[src/rtl/wb_stage_pkg.sv]
// Shared core package for the writeback stage: result-select and load-size
// encodings plus the stage FSM state type.
package wb_stage_pkg;

  localparam int unsigned XLEN_DEFAULT = 64;

  localparam logic [1:0] WB_SEL_ALU  = 2'b00;
  localparam logic [1:0] WB_SEL_LOAD = 2'b01;
  localparam logic [1:0] WB_SEL_PC4  = 2'b10;
  localparam logic [1:0] WB_SEL_ALT  = 2'b11;

  localparam logic [2:0] FUNCT3_LB  = 3'b000;
  localparam logic [2:0] FUNCT3_LH  = 3'b001;
  localparam logic [2:0] FUNCT3_LW  = 3'b010;
  localparam logic [2:0] FUNCT3_LD  = 3'b011;
  localparam logic [2:0] FUNCT3_LBU = 3'b100;
  localparam logic [2:0] FUNCT3_LHU = 3'b101;
  localparam logic [2:0] FUNCT3_LWU = 3'b110;

  typedef logic [0:0] wb_state_t;
  localparam wb_state_t ST_IDLE      = 1'b0;
  localparam wb_state_t ST_WAIT_LOAD = 1'b1;

endpackage

[src/rtl/wb_stage_if.sv]
// EX/MEM -> WB handshake, load response and register-file write port.
// Optional forwarding outputs exist only when WB_BYPASS_EN is defined.
interface wb_stage_if #(parameter int unsigned XLEN = 64);
  logic            in_valid;
  logic            in_ready;
  logic [4:0]      in_rd_addr;
  logic            in_reg_write;
  logic [1:0]      in_wb_sel;
  logic [2:0]      in_funct3;
  logic [XLEN-1:0] in_alu_result;
  logic [XLEN-1:0] in_pc_plus4;
  logic            dmem_rsp_valid;
  logic [XLEN-1:0] dmem_rsp_data;
  logic [4:0]      rd_addr;
  logic [XLEN-1:0] rd_data;
  logic            reg_write;
  logic            busy;
`ifdef WB_BYPASS_EN
  logic            fwd_valid;
  logic [4:0]      fwd_rd_addr;
  logic [XLEN-1:0] fwd_data;
`endif

  modport master (
`ifdef WB_BYPASS_EN
    input  fwd_valid, fwd_rd_addr, fwd_data,
`endif
    output in_valid, in_rd_addr, in_reg_write, in_wb_sel, in_funct3,
    output in_alu_result, in_pc_plus4, dmem_rsp_valid, dmem_rsp_data,
    input  in_ready, rd_addr, rd_data, reg_write, busy
  );

  modport slave (
`ifdef WB_BYPASS_EN
    output fwd_valid, fwd_rd_addr, fwd_data,
`endif
    input  in_valid, in_rd_addr, in_reg_write, in_wb_sel, in_funct3,
    input  in_alu_result, in_pc_plus4, dmem_rsp_valid, dmem_rsp_data,
    output in_ready, rd_addr, rd_data, reg_write, busy
  );
endinterface

[src/rtl/wb_stage_load_align.sv]
// load_align: picks the addressed lane out of an aligned doubleword and
// sign/zero-extends it according to the load funct3.
module load_align
  import wb_stage_pkg::*;
#(
  parameter int unsigned XLEN = 64
) (
  input  logic [2:0]      funct3,
  input  logic [2:0]      addr_lo,
  input  logic [XLEN-1:0] data,
  output logic [XLEN-1:0] result
);

  logic [7:0]  byte_v;
  logic [15:0] half_v;
  logic [31:0] word_v;

  // Unaligned low address bits are simply dropped for wider accesses.
  always_comb begin
    byte_v = data[{addr_lo, 3'b000} +: 8];
    half_v = data[{addr_lo[2:1], 4'b0000} +: 16];
    word_v = data[{addr_lo[2], 5'b00000} +: 32];
    unique case (funct3)
      FUNCT3_LB:  result = {{(XLEN-8){byte_v[7]}}, byte_v};
      FUNCT3_LH:  result = {{(XLEN-16){half_v[15]}}, half_v};
      FUNCT3_LW:  result = {{(XLEN-32){word_v[31]}}, word_v};
      FUNCT3_LBU: result = {{(XLEN-8){1'b0}}, byte_v};
      FUNCT3_LHU: result = {{(XLEN-16){1'b0}}, half_v};
      FUNCT3_LWU: result = {{(XLEN-32){1'b0}}, word_v};
      default:    result = data;
    endcase
  end

endmodule

[src/rtl/wb_stage.sv]
// Writeback stage: single-cycle ALU/link writeback, two-state wait for loads.
// Define WB_BYPASS_EN to expose next-edge forwarding outputs.
module wb_stage
  import wb_stage_pkg::*;
#(
  parameter int unsigned XLEN = 64
) (
  input logic       clk,
  input logic       rst_n,
  wb_stage_if.slave bus
);

  wb_state_t       state, nxt_state;
  logic [4:0]      rd_addr_q, nxt_rd_addr;
  logic [XLEN-1:0] rd_data_q, nxt_rd_data;
  logic            reg_write_q, nxt_reg_write;

  logic [4:0]      ld_rd_q, nxt_ld_rd;
  logic            ld_we_q, nxt_ld_we;
  logic [2:0]      ld_funct3_q, nxt_ld_funct3;
  logic [2:0]      ld_addr_q, nxt_ld_addr;
  logic [XLEN-1:0] load_value;

  load_align #(.XLEN(XLEN)) u_load_align (
    .funct3  (ld_funct3_q),
    .addr_lo (ld_addr_q),
    .data    (bus.dmem_rsp_data),
    .result  (load_value)
  );

  always_comb begin
    nxt_state     = state;
    nxt_rd_addr   = rd_addr_q;
    nxt_rd_data   = rd_data_q;
    nxt_reg_write = 1'b0;
    nxt_ld_rd     = ld_rd_q;
    nxt_ld_we     = ld_we_q;
    nxt_ld_funct3 = ld_funct3_q;
    nxt_ld_addr   = ld_addr_q;
    if (state == ST_IDLE) begin
      if (bus.in_valid) begin
        if (bus.in_wb_sel == WB_SEL_LOAD) begin
          nxt_state     = ST_WAIT_LOAD;
          nxt_ld_rd     = bus.in_rd_addr;
          nxt_ld_we     = bus.in_reg_write;
          nxt_ld_funct3 = bus.in_funct3;
          nxt_ld_addr   = bus.in_alu_result[2:0];
        end else begin
          nxt_rd_addr   = bus.in_rd_addr;
          nxt_rd_data   = (bus.in_wb_sel == WB_SEL_PC4) ? bus.in_pc_plus4
                                                        : bus.in_alu_result;
          nxt_reg_write = bus.in_reg_write && (bus.in_rd_addr != 5'd0);
        end
      end
    end else if (bus.dmem_rsp_valid) begin
      nxt_state     = ST_IDLE;
      nxt_rd_addr   = ld_rd_q;
      nxt_rd_data   = load_value;
      nxt_reg_write = ld_we_q && (ld_rd_q != 5'd0);
    end
  end

  always_ff @(posedge clk or negedge rst_n) begin
    if (!rst_n) begin
      state       <= ST_IDLE;
      rd_addr_q   <= '0;
      rd_data_q   <= '0;
      reg_write_q <= 1'b0;
      ld_rd_q     <= '0;
      ld_we_q     <= 1'b0;
      ld_funct3_q <= '0;
      ld_addr_q   <= '0;
    end else begin
      state       <= nxt_state;
      rd_addr_q   <= nxt_rd_addr;
      rd_data_q   <= nxt_rd_data;
      reg_write_q <= nxt_reg_write;
      ld_rd_q     <= nxt_ld_rd;
      ld_we_q     <= nxt_ld_we;
      ld_funct3_q <= nxt_ld_funct3;
      ld_addr_q   <= nxt_ld_addr;
    end
  end

  assign bus.in_ready  = (state == ST_IDLE);
  assign bus.busy      = (state == ST_WAIT_LOAD);
  assign bus.rd_addr   = rd_addr_q;
  assign bus.rd_data   = rd_data_q;
  assign bus.reg_write = reg_write_q;

`ifdef WB_BYPASS_EN
  assign bus.fwd_valid   = nxt_reg_write;
  assign bus.fwd_rd_addr = nxt_rd_addr;
  assign bus.fwd_data    = nxt_rd_data;
`endif

endmodule

[src/flat_wrapper.sv]
// flat-port wrapper written by rule: the top's interface ports become plain ports
module wb_stage_flat import wb_stage_pkg::*;
#(
  parameter int unsigned XLEN = 64
)
  (clk, rst_n, bus_in_valid, bus_in_rd_addr, bus_in_reg_write, bus_in_wb_sel, bus_in_funct3, bus_in_alu_result, bus_in_pc_plus4, bus_dmem_rsp_valid, bus_dmem_rsp_data, bus_in_ready, bus_rd_addr, bus_rd_data, bus_reg_write, bus_busy);
  wb_stage_if #(.XLEN(XLEN)) bus_i ();
  input logic clk;
  input logic rst_n;
  input wire logic [$bits(bus_i.in_valid)-1:0] bus_in_valid;
  input wire logic [$bits(bus_i.in_rd_addr)-1:0] bus_in_rd_addr;
  input wire logic [$bits(bus_i.in_reg_write)-1:0] bus_in_reg_write;
  input wire logic [$bits(bus_i.in_wb_sel)-1:0] bus_in_wb_sel;
  input wire logic [$bits(bus_i.in_funct3)-1:0] bus_in_funct3;
  input wire logic [$bits(bus_i.in_alu_result)-1:0] bus_in_alu_result;
  input wire logic [$bits(bus_i.in_pc_plus4)-1:0] bus_in_pc_plus4;
  input wire logic [$bits(bus_i.dmem_rsp_valid)-1:0] bus_dmem_rsp_valid;
  input wire logic [$bits(bus_i.dmem_rsp_data)-1:0] bus_dmem_rsp_data;
  output wire logic [$bits(bus_i.in_ready)-1:0] bus_in_ready;
  output wire logic [$bits(bus_i.rd_addr)-1:0] bus_rd_addr;
  output wire logic [$bits(bus_i.rd_data)-1:0] bus_rd_data;
  output wire logic [$bits(bus_i.reg_write)-1:0] bus_reg_write;
  output wire logic [$bits(bus_i.busy)-1:0] bus_busy;
  assign bus_i.in_valid = bus_in_valid;
  assign bus_i.in_rd_addr = bus_in_rd_addr;
  assign bus_i.in_reg_write = bus_in_reg_write;
  assign bus_i.in_wb_sel = bus_in_wb_sel;
  assign bus_i.in_funct3 = bus_in_funct3;
  assign bus_i.in_alu_result = bus_in_alu_result;
  assign bus_i.in_pc_plus4 = bus_in_pc_plus4;
  assign bus_i.dmem_rsp_valid = bus_dmem_rsp_valid;
  assign bus_i.dmem_rsp_data = bus_dmem_rsp_data;
  assign bus_in_ready = bus_i.in_ready;
  assign bus_rd_addr = bus_i.rd_addr;
  assign bus_rd_data = bus_i.rd_data;
  assign bus_reg_write = bus_i.reg_write;
  assign bus_busy = bus_i.busy;
  wb_stage #(.XLEN(XLEN)) u_core (.clk(clk), .rst_n(rst_n), .bus(bus_i));
endmodule
[config.mk]
export PLATFORM = asap7
export DESIGN_NAME = wb_stage_flat
export DESIGN_NICKNAME = d
export VERILOG_FILES = /design/src/rtl/wb_stage_pkg.sv /design/src/rtl/wb_stage_if.sv /design/src/rtl/wb_stage_load_align.sv /design/src/rtl/wb_stage.sv /design/src/flat_wrapper.sv
export SDC_FILE = /design/constraint.sdc
export NUM_CORES = 1
export LEC_CHECK = 0
export BUFFER_PORTS_ARGS = -buffer_cell BUFx2_ASAP7_75t_R
export CORE_MARGIN = 2
export CORE_UTILIZATION = 49
export CORNER = TC
export CTS_CLUSTER_DIAMETER = 5
export DETAILED_ROUTE_END_ITERATION = 10
export GPL_TIMING_DRIVEN = 1
export PLACE_DENSITY = 0.8
export SYNTH_ARGS = -nofsm -noshare
export SYNTH_HDL_FRONTEND = slang
export SYNTH_HIERARCHICAL = 1
export SYNTH_MINIMUM_KEEP_SIZE = 0
export SYNTH_SLANG_ARGS = --single-unit
export TNS_END_PERCENT = 30
[constraint.sdc]
# times in ps, capacitances in fF
create_clock -name clk -period 325 [get_ports clk]
set_input_delay 65 -clock clk [delete_from_list [all_inputs] [get_ports clk]]
set_output_delay 65 -clock clk [all_outputs]
set_load 5 [all_outputs]
* Word-level counts from Yosys, hierarchy flattened
Index checks and enable logic that the tools add are counted.
Cells by class: equality and inequality tests 9, shift-type cells 3, multiplexer cells 18, bitwise operators 1, reductions and logical operators 8
Operator list (number):
- $pmux W64 S6 | 1
- $mux W64 | 5
- $shiftx A64 B7 Y16 | 1
- $shiftx A64 B7 Y32 | 1
- $shiftx A64 B7 Y8 | 1
- $mux W5 | 4
- $reduce_bool A5 Y1 | 2
- $eq A3 B3 Y1 const B | 3
- $mux W1 | 8
- $reduce_and A3 Y1 | 2
- $eq A3 B1 Y1 const B | 1
- $eq A3 B2 Y1 const B | 1
- $logic_not A3 Y1 | 1
- $eq A2 B1 Y1 const B | 1
- $eq A2 B2 Y1 const B | 1
- $logic_and A1 B1 Y1 | 2
- $ne A2 B1 Y1 const B | 1
- $ne A2 B2 Y1 const B | 1
- $reduce_bool A2 Y1 | 1
- $not A1 Y1 | 1
Word-level totals: register bits after elaboration 83, input port bits 207, output and inout bits 72, word-level logic and storage cells 47

* Depth between registers and ports, before layout
Gate-level depths: netlist of the first run.
depth after elaboration 5, mapped depth 12, gate-level depth less buffers 9

* Modules after synthesis
Netlist of the first run, hierarchy kept.
By module, submodules not included:
- wb_stage | times used 1, cells each 595, area each 82.742 µm², sequential area each 31.464 µm²
- load_align | times used 1, cells each 352, area each 32.309 µm², sequential area each 0.000 µm²

* Worst setup path after synthesis of the first run
OpenSTA, ideal clock, no wires.
path kind register to register, start register u_core.ld_funct3_q[1], end register u_core.rd_data_q[17], in the netlist u_core/bus.rd_data[17], library setup time 27.1 ps, arrival 309.6 ps, required time 297.9 ps, slack -11.7 ps, stages on the path, launching flop included 12, buffers on the path 2, clock period less this slack 336.7 ps, cell sequence DFFASRHQNx1 -> INVx1 -> INVx1 -> AND3x1 -> AO22x1 -> AO32x1 -> BUFx6f -> BUFx4f -> AO21x1 -> INVx1 -> AO22x1 -> OAI22x1
Between the ends: cells in the longest elaborated chain, start to end 4, elaborated cells on any way between the ends 9, classes of those cells 5 x eq/ne; 3 x mux; 1 x reduce/logical
RTL lines:
- start: declaration | line wb_stage.sv:20 | logic [2:0] ld_funct3_q, nxt_ld_funct3;
- start signal: assignment | line wb_stage.sv:80 | ld_funct3_q <= nxt_ld_funct3;
- $eq A3 B3 Y1, or another cell as far along | line wb_stage_load_align.sv:23 | unique case (funct3)
- $pmux W64 S6 (*) | line wb_stage_load_align.sv:23
- net u_core.load_value[17] | line wb_stage.sv:22 | logic [XLEN-1:0] load_value;
- $mux W64 (*) | line wb_stage.sv:55 | end else if (bus.dmem_rsp_valid) begin
- $mux W64 (*) | line wb_stage.sv:40 | if (state == ST_IDLE) begin
- end signal: assignment | line wb_stage.sv:76 | rd_data_q <= nxt_rd_data;
- end: declaration | line wb_stage.sv:15 | logic [XLEN-1:0] rd_data_q, nxt_rd_data;
Mark *: on every way through the listed nets, which the timed path passes. The rest lies on a longest branch. The select of a mux whose other input is x is not followed. A chain may end at the register's enable or synchronous reset.

* Final worst setup path of the first run
start register u_core.ld_addr_q[2], end register u_core.rd_data_q[48], in the netlist u_core/bus.rd_data[48]
Between the ends: cells in the longest elaborated chain, start to end 4, elaborated cells on any way between the ends 6, classes of those cells 3 x shift; 3 x mux
RTL lines:
- start: declaration | line wb_stage.sv:21 | logic [2:0] ld_addr_q, nxt_ld_addr;
- start signal: assignment | line wb_stage.sv:81 | ld_addr_q <= nxt_ld_addr;
- $shiftx A64 B7 Y32, or another cell as far along | line wb_stage_load_align.sv:22 | word_v = data[{addr_lo[2], 5'b00000} +: 32];
- $pmux W64 S6 (*) | line wb_stage_load_align.sv:23
- net u_core.load_value[48] | line wb_stage.sv:22
- $mux W64 (*) | line wb_stage.sv:55
- $mux W64 (*) | line wb_stage.sv:40
Marked as above.

==> results of run 1 <==
-- final cells by class --
class	instances	area, um2	area share [%]
Tie cell	83	3.63	2.54
Inverter	160	7.20	5.03
Clock inverter	6	0.583	0.408
Clock buffer	10	1.12	0.785
Timing Repair Buffer	339	27.0	18.9
Tap cell	112	3.27	2.28
Multi-Input combinational cell	603	68.8	48.1
Sequential cell	83	31.5	22.0
-- through the flow --
| step | setup TNS (ps) | utilization [%] | setup slack [ps] | cell area (um2) | hold slack (ps) |
|---|---|---|---|---|---|
| CTS | -361 | 61.9 | -12.8 | 143 | 11.3 |
| detailed placement | -861 | 61.0 | -26.0 | 141 | 56.8 |
| global placement | -686 | 61.0 | -24.3 | 141 | 56.4 |
| floorplan | -47.8 | - | -3.37 | 119 | 43.8 |
| finish | -584 | 62.1 | -16.3 | 143 | 12.3 |
| global route | -1079 | 62.1 | -23.9 | 143 | 10.1 |
-- timing repair --
action / in CTS / in global routing
gates resized for setup: 8 / 8
endpoints found under the setup margin: 65 / 65
cloned: 1 / 2
setup buffers: 0 / 0
hold buffers: 1 / 0
pin swaps: 0 / 3
endpoints found under the hold margin: 18 / 0
-- final timing paths --
| check | end | from | slack [ps] | depth (start not counted) |
|---|---|---|---|---|
| min in group clk | u_core/ld_funct3_q[0]$_DFFE_PN0P_ | bus_in_funct3[0] | 14 | 2 |
| worst min-delay path | u_core/bus.rd_data[33]$_DFFE_PN0P_ | rst_n | 12 | 2 |
| max in group asynchronous | u_core/ld_addr_q[1]$_DFFE_PN0P_ | rst_n | 218 | 3 |
| worst min register to register | u_core/bus.rd_data[53]$_DFFE_PN0P_ | u_core/bus.rd_data[53]$_DFFE_PN0P_ | 55 | 1 |
| worst max-delay path | u_core/bus.rd_data[48]$_DFFE_PN0P_ | u_core/ld_addr_q[2]$_DFFE_PN0P_ | -16 | 10 |
| worst max register to register | u_core/bus.rd_data[48]$_DFFE_PN0P_ | u_core/ld_addr_q[2]$_DFFE_PN0P_ | -16 | 10 |
-- sequential cells by signal, indices dropped and copies added, names as in the netlist --
name and count:
u_core/bus.busy 1, u_core/bus.rd_addr 5, u_core/bus.rd_data 64, u_core/bus.reg_write 1, u_core/ld_addr_q 3, u_core/ld_funct3_q 3
u_core/ld_rd_q 5, u_core/ld_we_q 1
-- power by group --
part           total, W  internal, W  switching (W)
Sequential     0.000409     0.000352      0.0000563
Combinational  0.000972     0.000437       0.000535
Clock          0.000192    0.0000735       0.000118
Total           0.00157     0.000863       0.000710
-- routing by layer --
| layer | track usage, % | share of wire [%] | routed length [um] | vias up |
|---|---|---|---|---|
| M1 | - | - | - | 3942 |
| M2 | 24.9 | 33 | 1200 | 5550 |
| M3 | 21.1 | 44 | 1610 | 1016 |
| M4 | 5.35 | 16 | 576 | 191 |
| M5 | 4.68 | 7.3 | 269 | 2 |
| M6 | 0 | 0 | 0 | 0 |
| M7 | 0 | 0 | 0 | - |
-- cells by family after synthesis --
kind of cell,count (synthesis),synth area share [%]
AOI/OAI and AO/OA,410,44.9
buffers and inverters,261,13.0
DFF,83,27.3
other,1,0.0380
and+or+nand+nor,192,14.8
-- cell usage after synthesis, drive strengths merged --
master / number
AO21: 98
AOI211: 68
AND4: 2
OR5: 1
NOR2: 21
OR3: 40
AO221: 7
AOI22: 1
OA211: 12
OR2: 16
AOI21: 1
OA21: 73
DFFASRHQN: 83
AO22: 65
NAND2: 14
AO222: 11
OA22: 1
INV: 160
OAI22: 64
TIEHI: 1
AO32: 1
OA33: 2
AND2: 46
AND3: 51
AND5: 1
OAI21: 6
BUF: 101
-- critical path: cells and delay by family, from the launching register on --
| family | cells | cell delay, ps |
|---|---|---|
| flops | 1 | 68 |
| compound gates | 4 | 128 |
| simple gates | 2 | 40 |
| buf+inv | 4 | 93 |
==> metrics, run 1 <==
leading cell type in the layout, fill and taps excluded BUFx2; clock-pin slew on the worst setup and hold paths 28 ps; Syn Inst Count 947; CTS root buffer BUFx4; area leader, netlist DFFASRHQNx1; critical path required time 383 ps; max cap viols 0; Initial DRT Pass Iterations 4; All-Layer GR Usage 11.4%; final worst setup slack -16.3 ps; number of global-route vias before repair 9,573; Design Power 0.00157 W; Worst slew margin 54.1%; commonest cells after routing, fill and taps aside 277 x BUFx2, 150 x INVx1, 96 x AO21x1; ratio of cells with drive above 1 in the final layout 41.5%; H-tree depth 3; Worst-Margin Slew 147 ps; Synth Register Bits 83; Worst setup SP type flop; CP arrival 400 ps; routed via count 10,700; WL per Instance 2.63 um; die area 373 um2; final weighted congestion in routability-driven placement 0.636; post-synthesis sequential area ratio 27.3%; fillers 1,262; Boundary Pins 279; PortBufs 278; period utilization 105%; TritonCTS clock tree done; worst vdd ir 3.38 mV; area delta synth->final 24.3%; first-pass GRT wire length 5400 um; initial DRC count 380; drt drc 0; ant diodes 0; Crit. End Element flop; Fmax 2.93 GHz; final wirelength 3670 um; LEAKAGE 99.5 nW; placed cell count 1,376; Yosys cell types 33; Clk Latency, worst-skew pair 66 ps; worst setup path class reg -> reg; CP max-delay cell DFFASRHQNx1; DIE HEIGHT 19.3 um; pins over their slew limit 0; largest cells by area after synthesis DFFASRHQNx1 27%, AOI211x1 10%, OAI22x1 8.1%; number of CTS-inserted buffers 9; RSZ-0062 raised after global routing true; worst path cell trace INVx2 > BUFx3 > NAND2x1 > OA33x2 > AO32x2 > BUFx4f > OR3x1 > INVx1 > AO22x1 > OAI22x1; Final Hold Fails 0; detailed placer's ending HPWL 2930 um; final std cells w/o fill 1,396; Worst Skew 4.67 ps; critical path peak fanout 10; max incr delay on CP 68 ps; remaining antenna violation count 0; initial core utilization 50.0%; min-delay worst type in -> async; Row Count 56; gr ovfl total 0; Yosys warning count 34; top cell type's share of synthesized area 27.3%; syn_area_per_cell 0.121 um2; failing checks negative setup slack; fin nets 1,486; Clock Sinks 83; largest net degree at the start of global routing 85; chip width 19.3 um; vias per std cell 7.67; core area 230 um2; final setup fails 56; post-synthesis instance area 115 um2; Longest Clk Path Bufs 2; status finished with violations; power per cell area 11,000 mW/mm2; fin crit period 341 ps
(Power assumes the default switching activity.)
==> inputs of run 2 (changes only) <==
- GPL_TIMING_DRIVEN: 1 -> 0
- HOLD_SLACK_MARGIN: unset -> 12.0
- SETUP_SLACK_MARGIN: unset -> 5.0
==> run 2 against run 1 <==
The run still ends with negative setup slack unresolved. Wire length up 6.2%. Critical endpoint is now u_core/bus.rd_data[45]$_DFFE_PN0P_. Register-to-register slack worse by 20 ps. Power up 5.0%. Critical path depth up 2. Largest cell class unchanged. Critical path type unchanged.
==> metrics, run 2 (same netlist as run 1, synthesis figures left out) <==
status finished with violations; failing checks negative setup slack; fin crit period 361 ps (+19.9 ps); remaining antenna violation count 0 (unchanged); LEAKAGE 107 nW (+7.2%); largest net degree at the start of global routing 47 (-45%); worst reg-to-reg setup slack -36 ps (-20 ps); vias per std cell 7.64 (-0.29%); Clock Sinks 83 (unchanged); Setup TNS -1569 ps (-986 ps); Boundary Pins 279 (unchanged); chip width 19.3 um (unchanged); RR Startpoint u_core/ld_addr_q[1]$_DFFE_PN0P_; pins over their slew limit 0 (unchanged); routed wl M4 543 um (-5.7%); WL M2 1250 um (+4.1%); Worst Hold Path EP u_core/bus.rd_data[47]$_DFFE_PN0P_; WL per Instance 2.65 um (+1.0%); r2r endpoint u_core/bus.rd_data[45]$_DFFE_PN0P_; CTS root buffer BUFx4; All-Layer GR Usage 12.1% (+0.67 points); leading cell type in the layout, fill and taps excluded BUFx2; core area 230 um2 (unchanged); Worst Skew 5.70 ps (+1.04 ps); routed via count 11,200 (+4.8%); pre-CTS setup slack -35.6 ps (-9.62 ps); Min Hold Slack 16.9 ps (+4.65 ps); R2R depth 12 (+2); number of CTS-inserted buffers 9 (unchanged); Fmax 2.77 GHz (-5.5%); power per cell area 11,100 mW/mm2 (+0.54%); max cap viols 0 (unchanged); gr ovfl total 0 (unchanged); M3 wire len 1820 um (+13%); H-tree depth 3 (unchanged); worst vdd ir 3.38 mV (-0.20%); Clk Latency, worst-skew pair 68 ps (+2 ps); number of global-route vias before repair 10,000 (+4.7%); critical path required time 389 ps (+6 ps); hold path cells 3; final wirelength 3890 um (+6.2%); Worst setup SP type flop; fin nets 1,557 (+4.8%); TritonCTS clock tree done; Initial DRT Pass Iterations 4 (unchanged); Worst-Margin Slew 129 ps (-18.0 ps); Row Count 56 (unchanged); PortBufs 278 (unchanged); Final Hold Fails 0 (unchanged); final weighted congestion in routability-driven placement 0.626 (-1.6%); initial DRC count 344 (-9.5%); first-pass GRT wire length 5660 um (+4.9%); Worst slew margin 59.7% (+5.6 points); min-delay worst type in -> reg; ant diodes 0 (unchanged); RSZ-0062 raised after global routing true; Longest Clk Path Bufs 2 (unchanged); worst setup path class reg -> reg; clock-pin slew on the worst setup and hold paths 33 ps (+6 ps); final setup fails 63 (+13%); ratio of cells with drive above 1 in the final layout 47.2% (+5.7 points); detailed placer's ending HPWL 3200 um (+9.4%); final worst setup slack -36.2 ps (-19.9 ps); period utilization 111% (+6.1 points); area delta synth->final 29.9%; hold wc startpoint bus_in_pc_plus4[47]; Crit. End Element flop; max reg flops 64 (unchanged); DIE HEIGHT 19.3 um (unchanged); commonest cells after routing, fill and taps aside 366 x BUFx2, 151 x INVx1, 97 x AO21x1; critical path peak fanout 7 (-3); drt drc 0 (unchanged); die area 373 um2 (unchanged); initial core utilization 50.0% (unchanged); CP arrival 425 ps (+26 ps)
run 2: cell types whose count changed in the layout (fill, tap and decap cells not counted), moves of 2 or more:
cell	before	now
BUFx2	277	366
AO22x1	64	28
AO22x2	1	37
BUFx3	46	27
AND3x1	51	48
BUFx4f	1	4
INVx3	4	1
AND3x2	0	2
AO21x2	3	1
BUFx10	2	0
CKINVDCx8	0	2
run 2: how the worst max path moves through the flow:
stage	slack (ps)	startpoint	cells past startpoint	to
after CTS	-27	u_core/ld_addr_q[2]$_DFFE_PN0P_	12	u_core/bus.rd_data[38]$_DFFE_PN0P_
after global routing	-39	u_core/ld_addr_q[1]$_DFFE_PN0P_	12	u_core/bus.rd_data[38]$_DFFE_PN0P_
after floorplan	-3	u_core/ld_addr_q[1]$_DFFE_PN0P_	12	u_core/bus.rd_data[17]$_DFFE_PN0P_
after global placement	-34	u_core/ld_funct3_q[1]$_DFFE_PN0P_	11	u_core/bus.rd_data[19]$_DFFE_PN0P_
after detailed placement	-36	u_core/ld_addr_q[2]$_DFFE_PN0P_	12	u_core/bus.rd_data[45]$_DFFE_PN0P_
final	-36	u_core/ld_addr_q[1]$_DFFE_PN0P_	12	u_core/bus.rd_data[45]$_DFFE_PN0P_
run 2: stage by stage:
step	cells	power, W	util, %	cell area, um2
after floorplan	1029	0.00115	-	119
after global placement	1419	0.00137	61.9	142
after detailed placement	1420	0.00139	62.1	143
after CTS	1456	0.00162	64.3	148
after global routing	1467	0.00170	64.9	149
final	1467	0.00165	64.9	149
run 2: metal layers:
metal  vias to the layer above  global-route usage (%)  share of wire (%)
M2                        5829                    26.1                 32
M7                           -                       0                  0
M6                           0                       0                  0
M3                        1087                    24.0                 47
M1                        4082                       -                  -
M5                           0                    4.99                6.9
M4                         215                    3.89                 14
run 2: cell type report:
type | instances | area [um2]
multi-input cells | 602 | 69.4
tie cells | 83 | 3.63
clock buffers | 9 | 0.919
fillers | 1287 | 80.8
flip-flops and latches | 83 | 31.5
inverters | 160 | 7.23
well taps | 112 | 3.27
repair buffers | 311 | 23.4
clock inverters | 7 | 1.47
plain buffers | 100 | 8.63
run 2: power by group:
group	leakage, nW	switching [W]	total (W)	internal [W]
Sequential	14.3	0.0000548	0.000407	0.000352
Clock	2.31	0.000134	0.000203	0.0000687
Combinational	90.0	0.000568	0.00104	0.000475
run 2: worst max-delay path: stages (launching register included):
cell and delay, ps:
DFFASRHQNx1 67, INVx1 17, BUFx6f 23, INVx6 10
AND2x2 20, OA33x2 44, AO32x1 43, BUFx6f 27
BUFx12f 21, OR3x1 31, INVx1 12, AO22x2 24
OAI22x1 12
run 2: what timing repair did:
action	CTS	global route
gates resized for setup	57	24
hold buffers	8	4
hold endpoints to repair	39	4
pin swaps	9	14
cloned	3	0
setup buffers	10	7
endpoints found under the setup margin	65	65
==> inputs of run 3 (changes only) <==
- PLACE_DENSITY: 0.8 -> 0.9
==> run 3 against run 2 <==
The run still ends with negative setup slack unresolved. Largest power group unchanged. Critical endpoint is now u_core/bus.rd_data[38]$_DFFE_PN0P_. Count of clock-buffer cells in the layout increased by 2. Non-clock buffer count decreased by 7. Worst hold slack lost 2.1 ps. Flip-flop and latch count is the same.
==> metrics, run 3 (same netlist as run 1, synthesis figures left out) <==
status finished with violations; failing checks negative setup slack; Design Power 0.00164 W (-0.81%); Core Util, Final 64.5% (-0.43 points); gr ovfl total 0 (unchanged); Row Count 56 (unchanged); clock-pin slew on the worst setup and hold paths 28 ps (-5 ps); critical path required time 385 ps (-5 ps); All-Layer GR Usage 11.9% (-0.18 points); final worst setup slack -30.1 ps (+6.04 ps); Clk Latency, worst-skew pair 67 ps (about the same); Worst Skew 4.95 ps (-0.757 ps); max reg flops 64 (unchanged); PortBufs 278 (unchanged); pins over their slew limit 0 (unchanged); Fmax 2.82 GHz (+1.7%); critical path peak fanout 8 (+1); worst setup path class reg -> reg; worst path cell trace INVx2 > BUFx6f > OR2x2 > OA33x2 > AO32x1 > BUFx6f > BUFx12f > OR3x1 > INVx1 > AO22x2 > OAI22x1; fillers 1,174 (-8.8%); Worst slew margin 59.0% (-0.71 points); max cap viols 0 (unchanged); routed via count 11,000 (-2.2%); initial core utilization 50.0% (unchanged); DIE HEIGHT 19.3 um (unchanged); worst vdd ir 3.56 mV (+5.4%); number of global-route vias before repair 10,100 (+0.51%); H-tree depth 3 (unchanged); Crit. End Element flop; CP arrival 415 ps (-11 ps); core area 230 um2 (unchanged); die area 373 um2 (unchanged); min-delay worst type in -> reg; power per cell area 11,000 mW/mm2 (-0.15%); final setup fails 61 (-3.2%); Worst setup SP type flop; remaining antenna violation count 0 (unchanged); LEAKAGE 106 nW (-0.53%); drt drc 0 (unchanged); Boundary Pins 279 (unchanged); Longest Clk Path Bufs 2 (unchanged); max incr delay on CP 70 ps (+3 ps); CP dominant cell by count BUFx6f; ant diodes 0 (unchanged); number of CTS-inserted buffers 9 (unchanged); final wirelength 3830 um (-1.5%); detailed placer's ending HPWL 3200 um (-0.24%); period utilization 109% (-1.9 points); leading cell type in the layout, fill and taps excluded BUFx2; WL M2 1130 um (-10%); WL per Instance 2.62 um (-1.0%); largest net degree at the start of global routing 47 (unchanged); commonest cells after routing, fill and taps aside 360 x BUFx2, 152 x INVx1, 98 x AO21x1; vias per std cell 7.51 (-1.7%); fin nets 1,550 (-0.45%); CTS root buffer BUFx4; fin crit period 355 ps (-6.04 ps); first-pass GRT wire length 5570 um (-1.6%); Initial DRT Pass Iterations 4 (unchanged); Clock Sinks 83 (unchanged); initial DRC count 245 (-29%); final weighted congestion in routability-driven placement 0.642 (+2.5%); ratio of cells with drive above 1 in the final layout 46.7% (-0.50 points); area delta synth->final 29.0%; RSZ-0062 raised after global routing true; chip width 19.3 um (unchanged); Final Hold Fails 0 (unchanged); TritonCTS clock tree done; Worst-Margin Slew 131 ps (+2.26 ps); M3 wire len 1760 um (-3.8%); routed wl M4 570 um (+5.0%); CP max-delay cell DFFASRHQNx1
## run 3: cell count changes in the layout (fill, tap and decap cells not counted), sizes merged
cell	previous run	this run
BUF	420	415
CKINVDC	3	1
## run 3: worst paths after layout
path / start / end / slack (ps) / cells past startpoint
setup reg to reg: u_core/ld_addr_q[2]$_DFFE_PN0P_ / u_core/bus.rd_data[38]$_DFFE_PN0P_ / -30 / 11
max in group asynchronous: rst_n / u_core/ld_addr_q[0]$_DFFE_PN0P_ / 185 / 3
min in group asynchronous: rst_n / u_core/bus.rd_data[18]$_DFFE_PN0P_ / 24 / 2
setup / recovery: u_core/ld_addr_q[2]$_DFFE_PN0P_ / u_core/bus.rd_data[38]$_DFFE_PN0P_ / -30 / 11
hold reg to reg: u_core/bus.rd_data[9]$_DFFE_PN0P_ / u_core/bus.rd_data[9]$_DFFE_PN0P_ / 56 / 1
hold / removal: bus_in_funct3[0] / u_core/ld_funct3_q[0]$_DFFE_PN0P_ / 15 / 2
## run 3: layout make-up
type	instances	area (um2)	area share (%)
Clock inverter	5	0.729	0.491
Multi-Input combinational cell	602	69.3	46.7
Clock buffer	11	1.30	0.874
Sequential cell	83	31.5	21.2
Timing Repair Buffer	303	22.9	15.4
Tie cell	83	3.63	2.45
Inverter	160	7.20	4.85
Buffer	101	8.68	5.84
Tap cell	112	3.27	2.20
## run 3: metrics by stage
stage               setup WS [ps]  instances  TNS, ps  hold slack, ps  instance area, um2
finish                      -30.1       1460    -1247            14.8                 148
global route                -38.0       1460    -1698            12.1                 148
CTS                         -26.2       1450    -1191            13.2                 147
detailed placement          -32.4       1420    -1416            57.0                 143
global placement            -30.8       1419    -1317            56.3                 142
floorplan                   -2.75       1029    -35.1            43.8                 119
## run 3: what timing repair did
item	CTS	global route
gates cloned	2	0
pin swaps	6	12
endpoints found under the hold margin	4	5
setup endpoints to repair	65	65
hold buffers	1	5
resized for setup	41	33
setup buffers	11	5
## run 3: layer usage
layer / global-route usage, % / up-vias / part of all wire, %
M3: 23.0 / 1032 / 46
M5: 6.82 / 0 / 9.9
M7: 0 / - / 0
M6: 0 / 0 / 0
M4: 4.54 / 244 / 15
M1: - / 4068 / -
M2: 24.1 / 5623 / 29
## run 3: report_power, final
part           switching [W]  internal (W)
combinational       0.000559      0.000471
sequential         0.0000553      0.000352
clock               0.000118     0.0000830
total               0.000732      0.000906
## run 3: worst max-delay path, delay by kind of cell, from the launching register on
kind | cells | cell delay (ps)
AO/OA/AOI/OAI | 4 | 121
buffers and inverters | 5 | 98
flip-flops | 1 | 70
AND/OR/NAND/NOR | 2 | 53
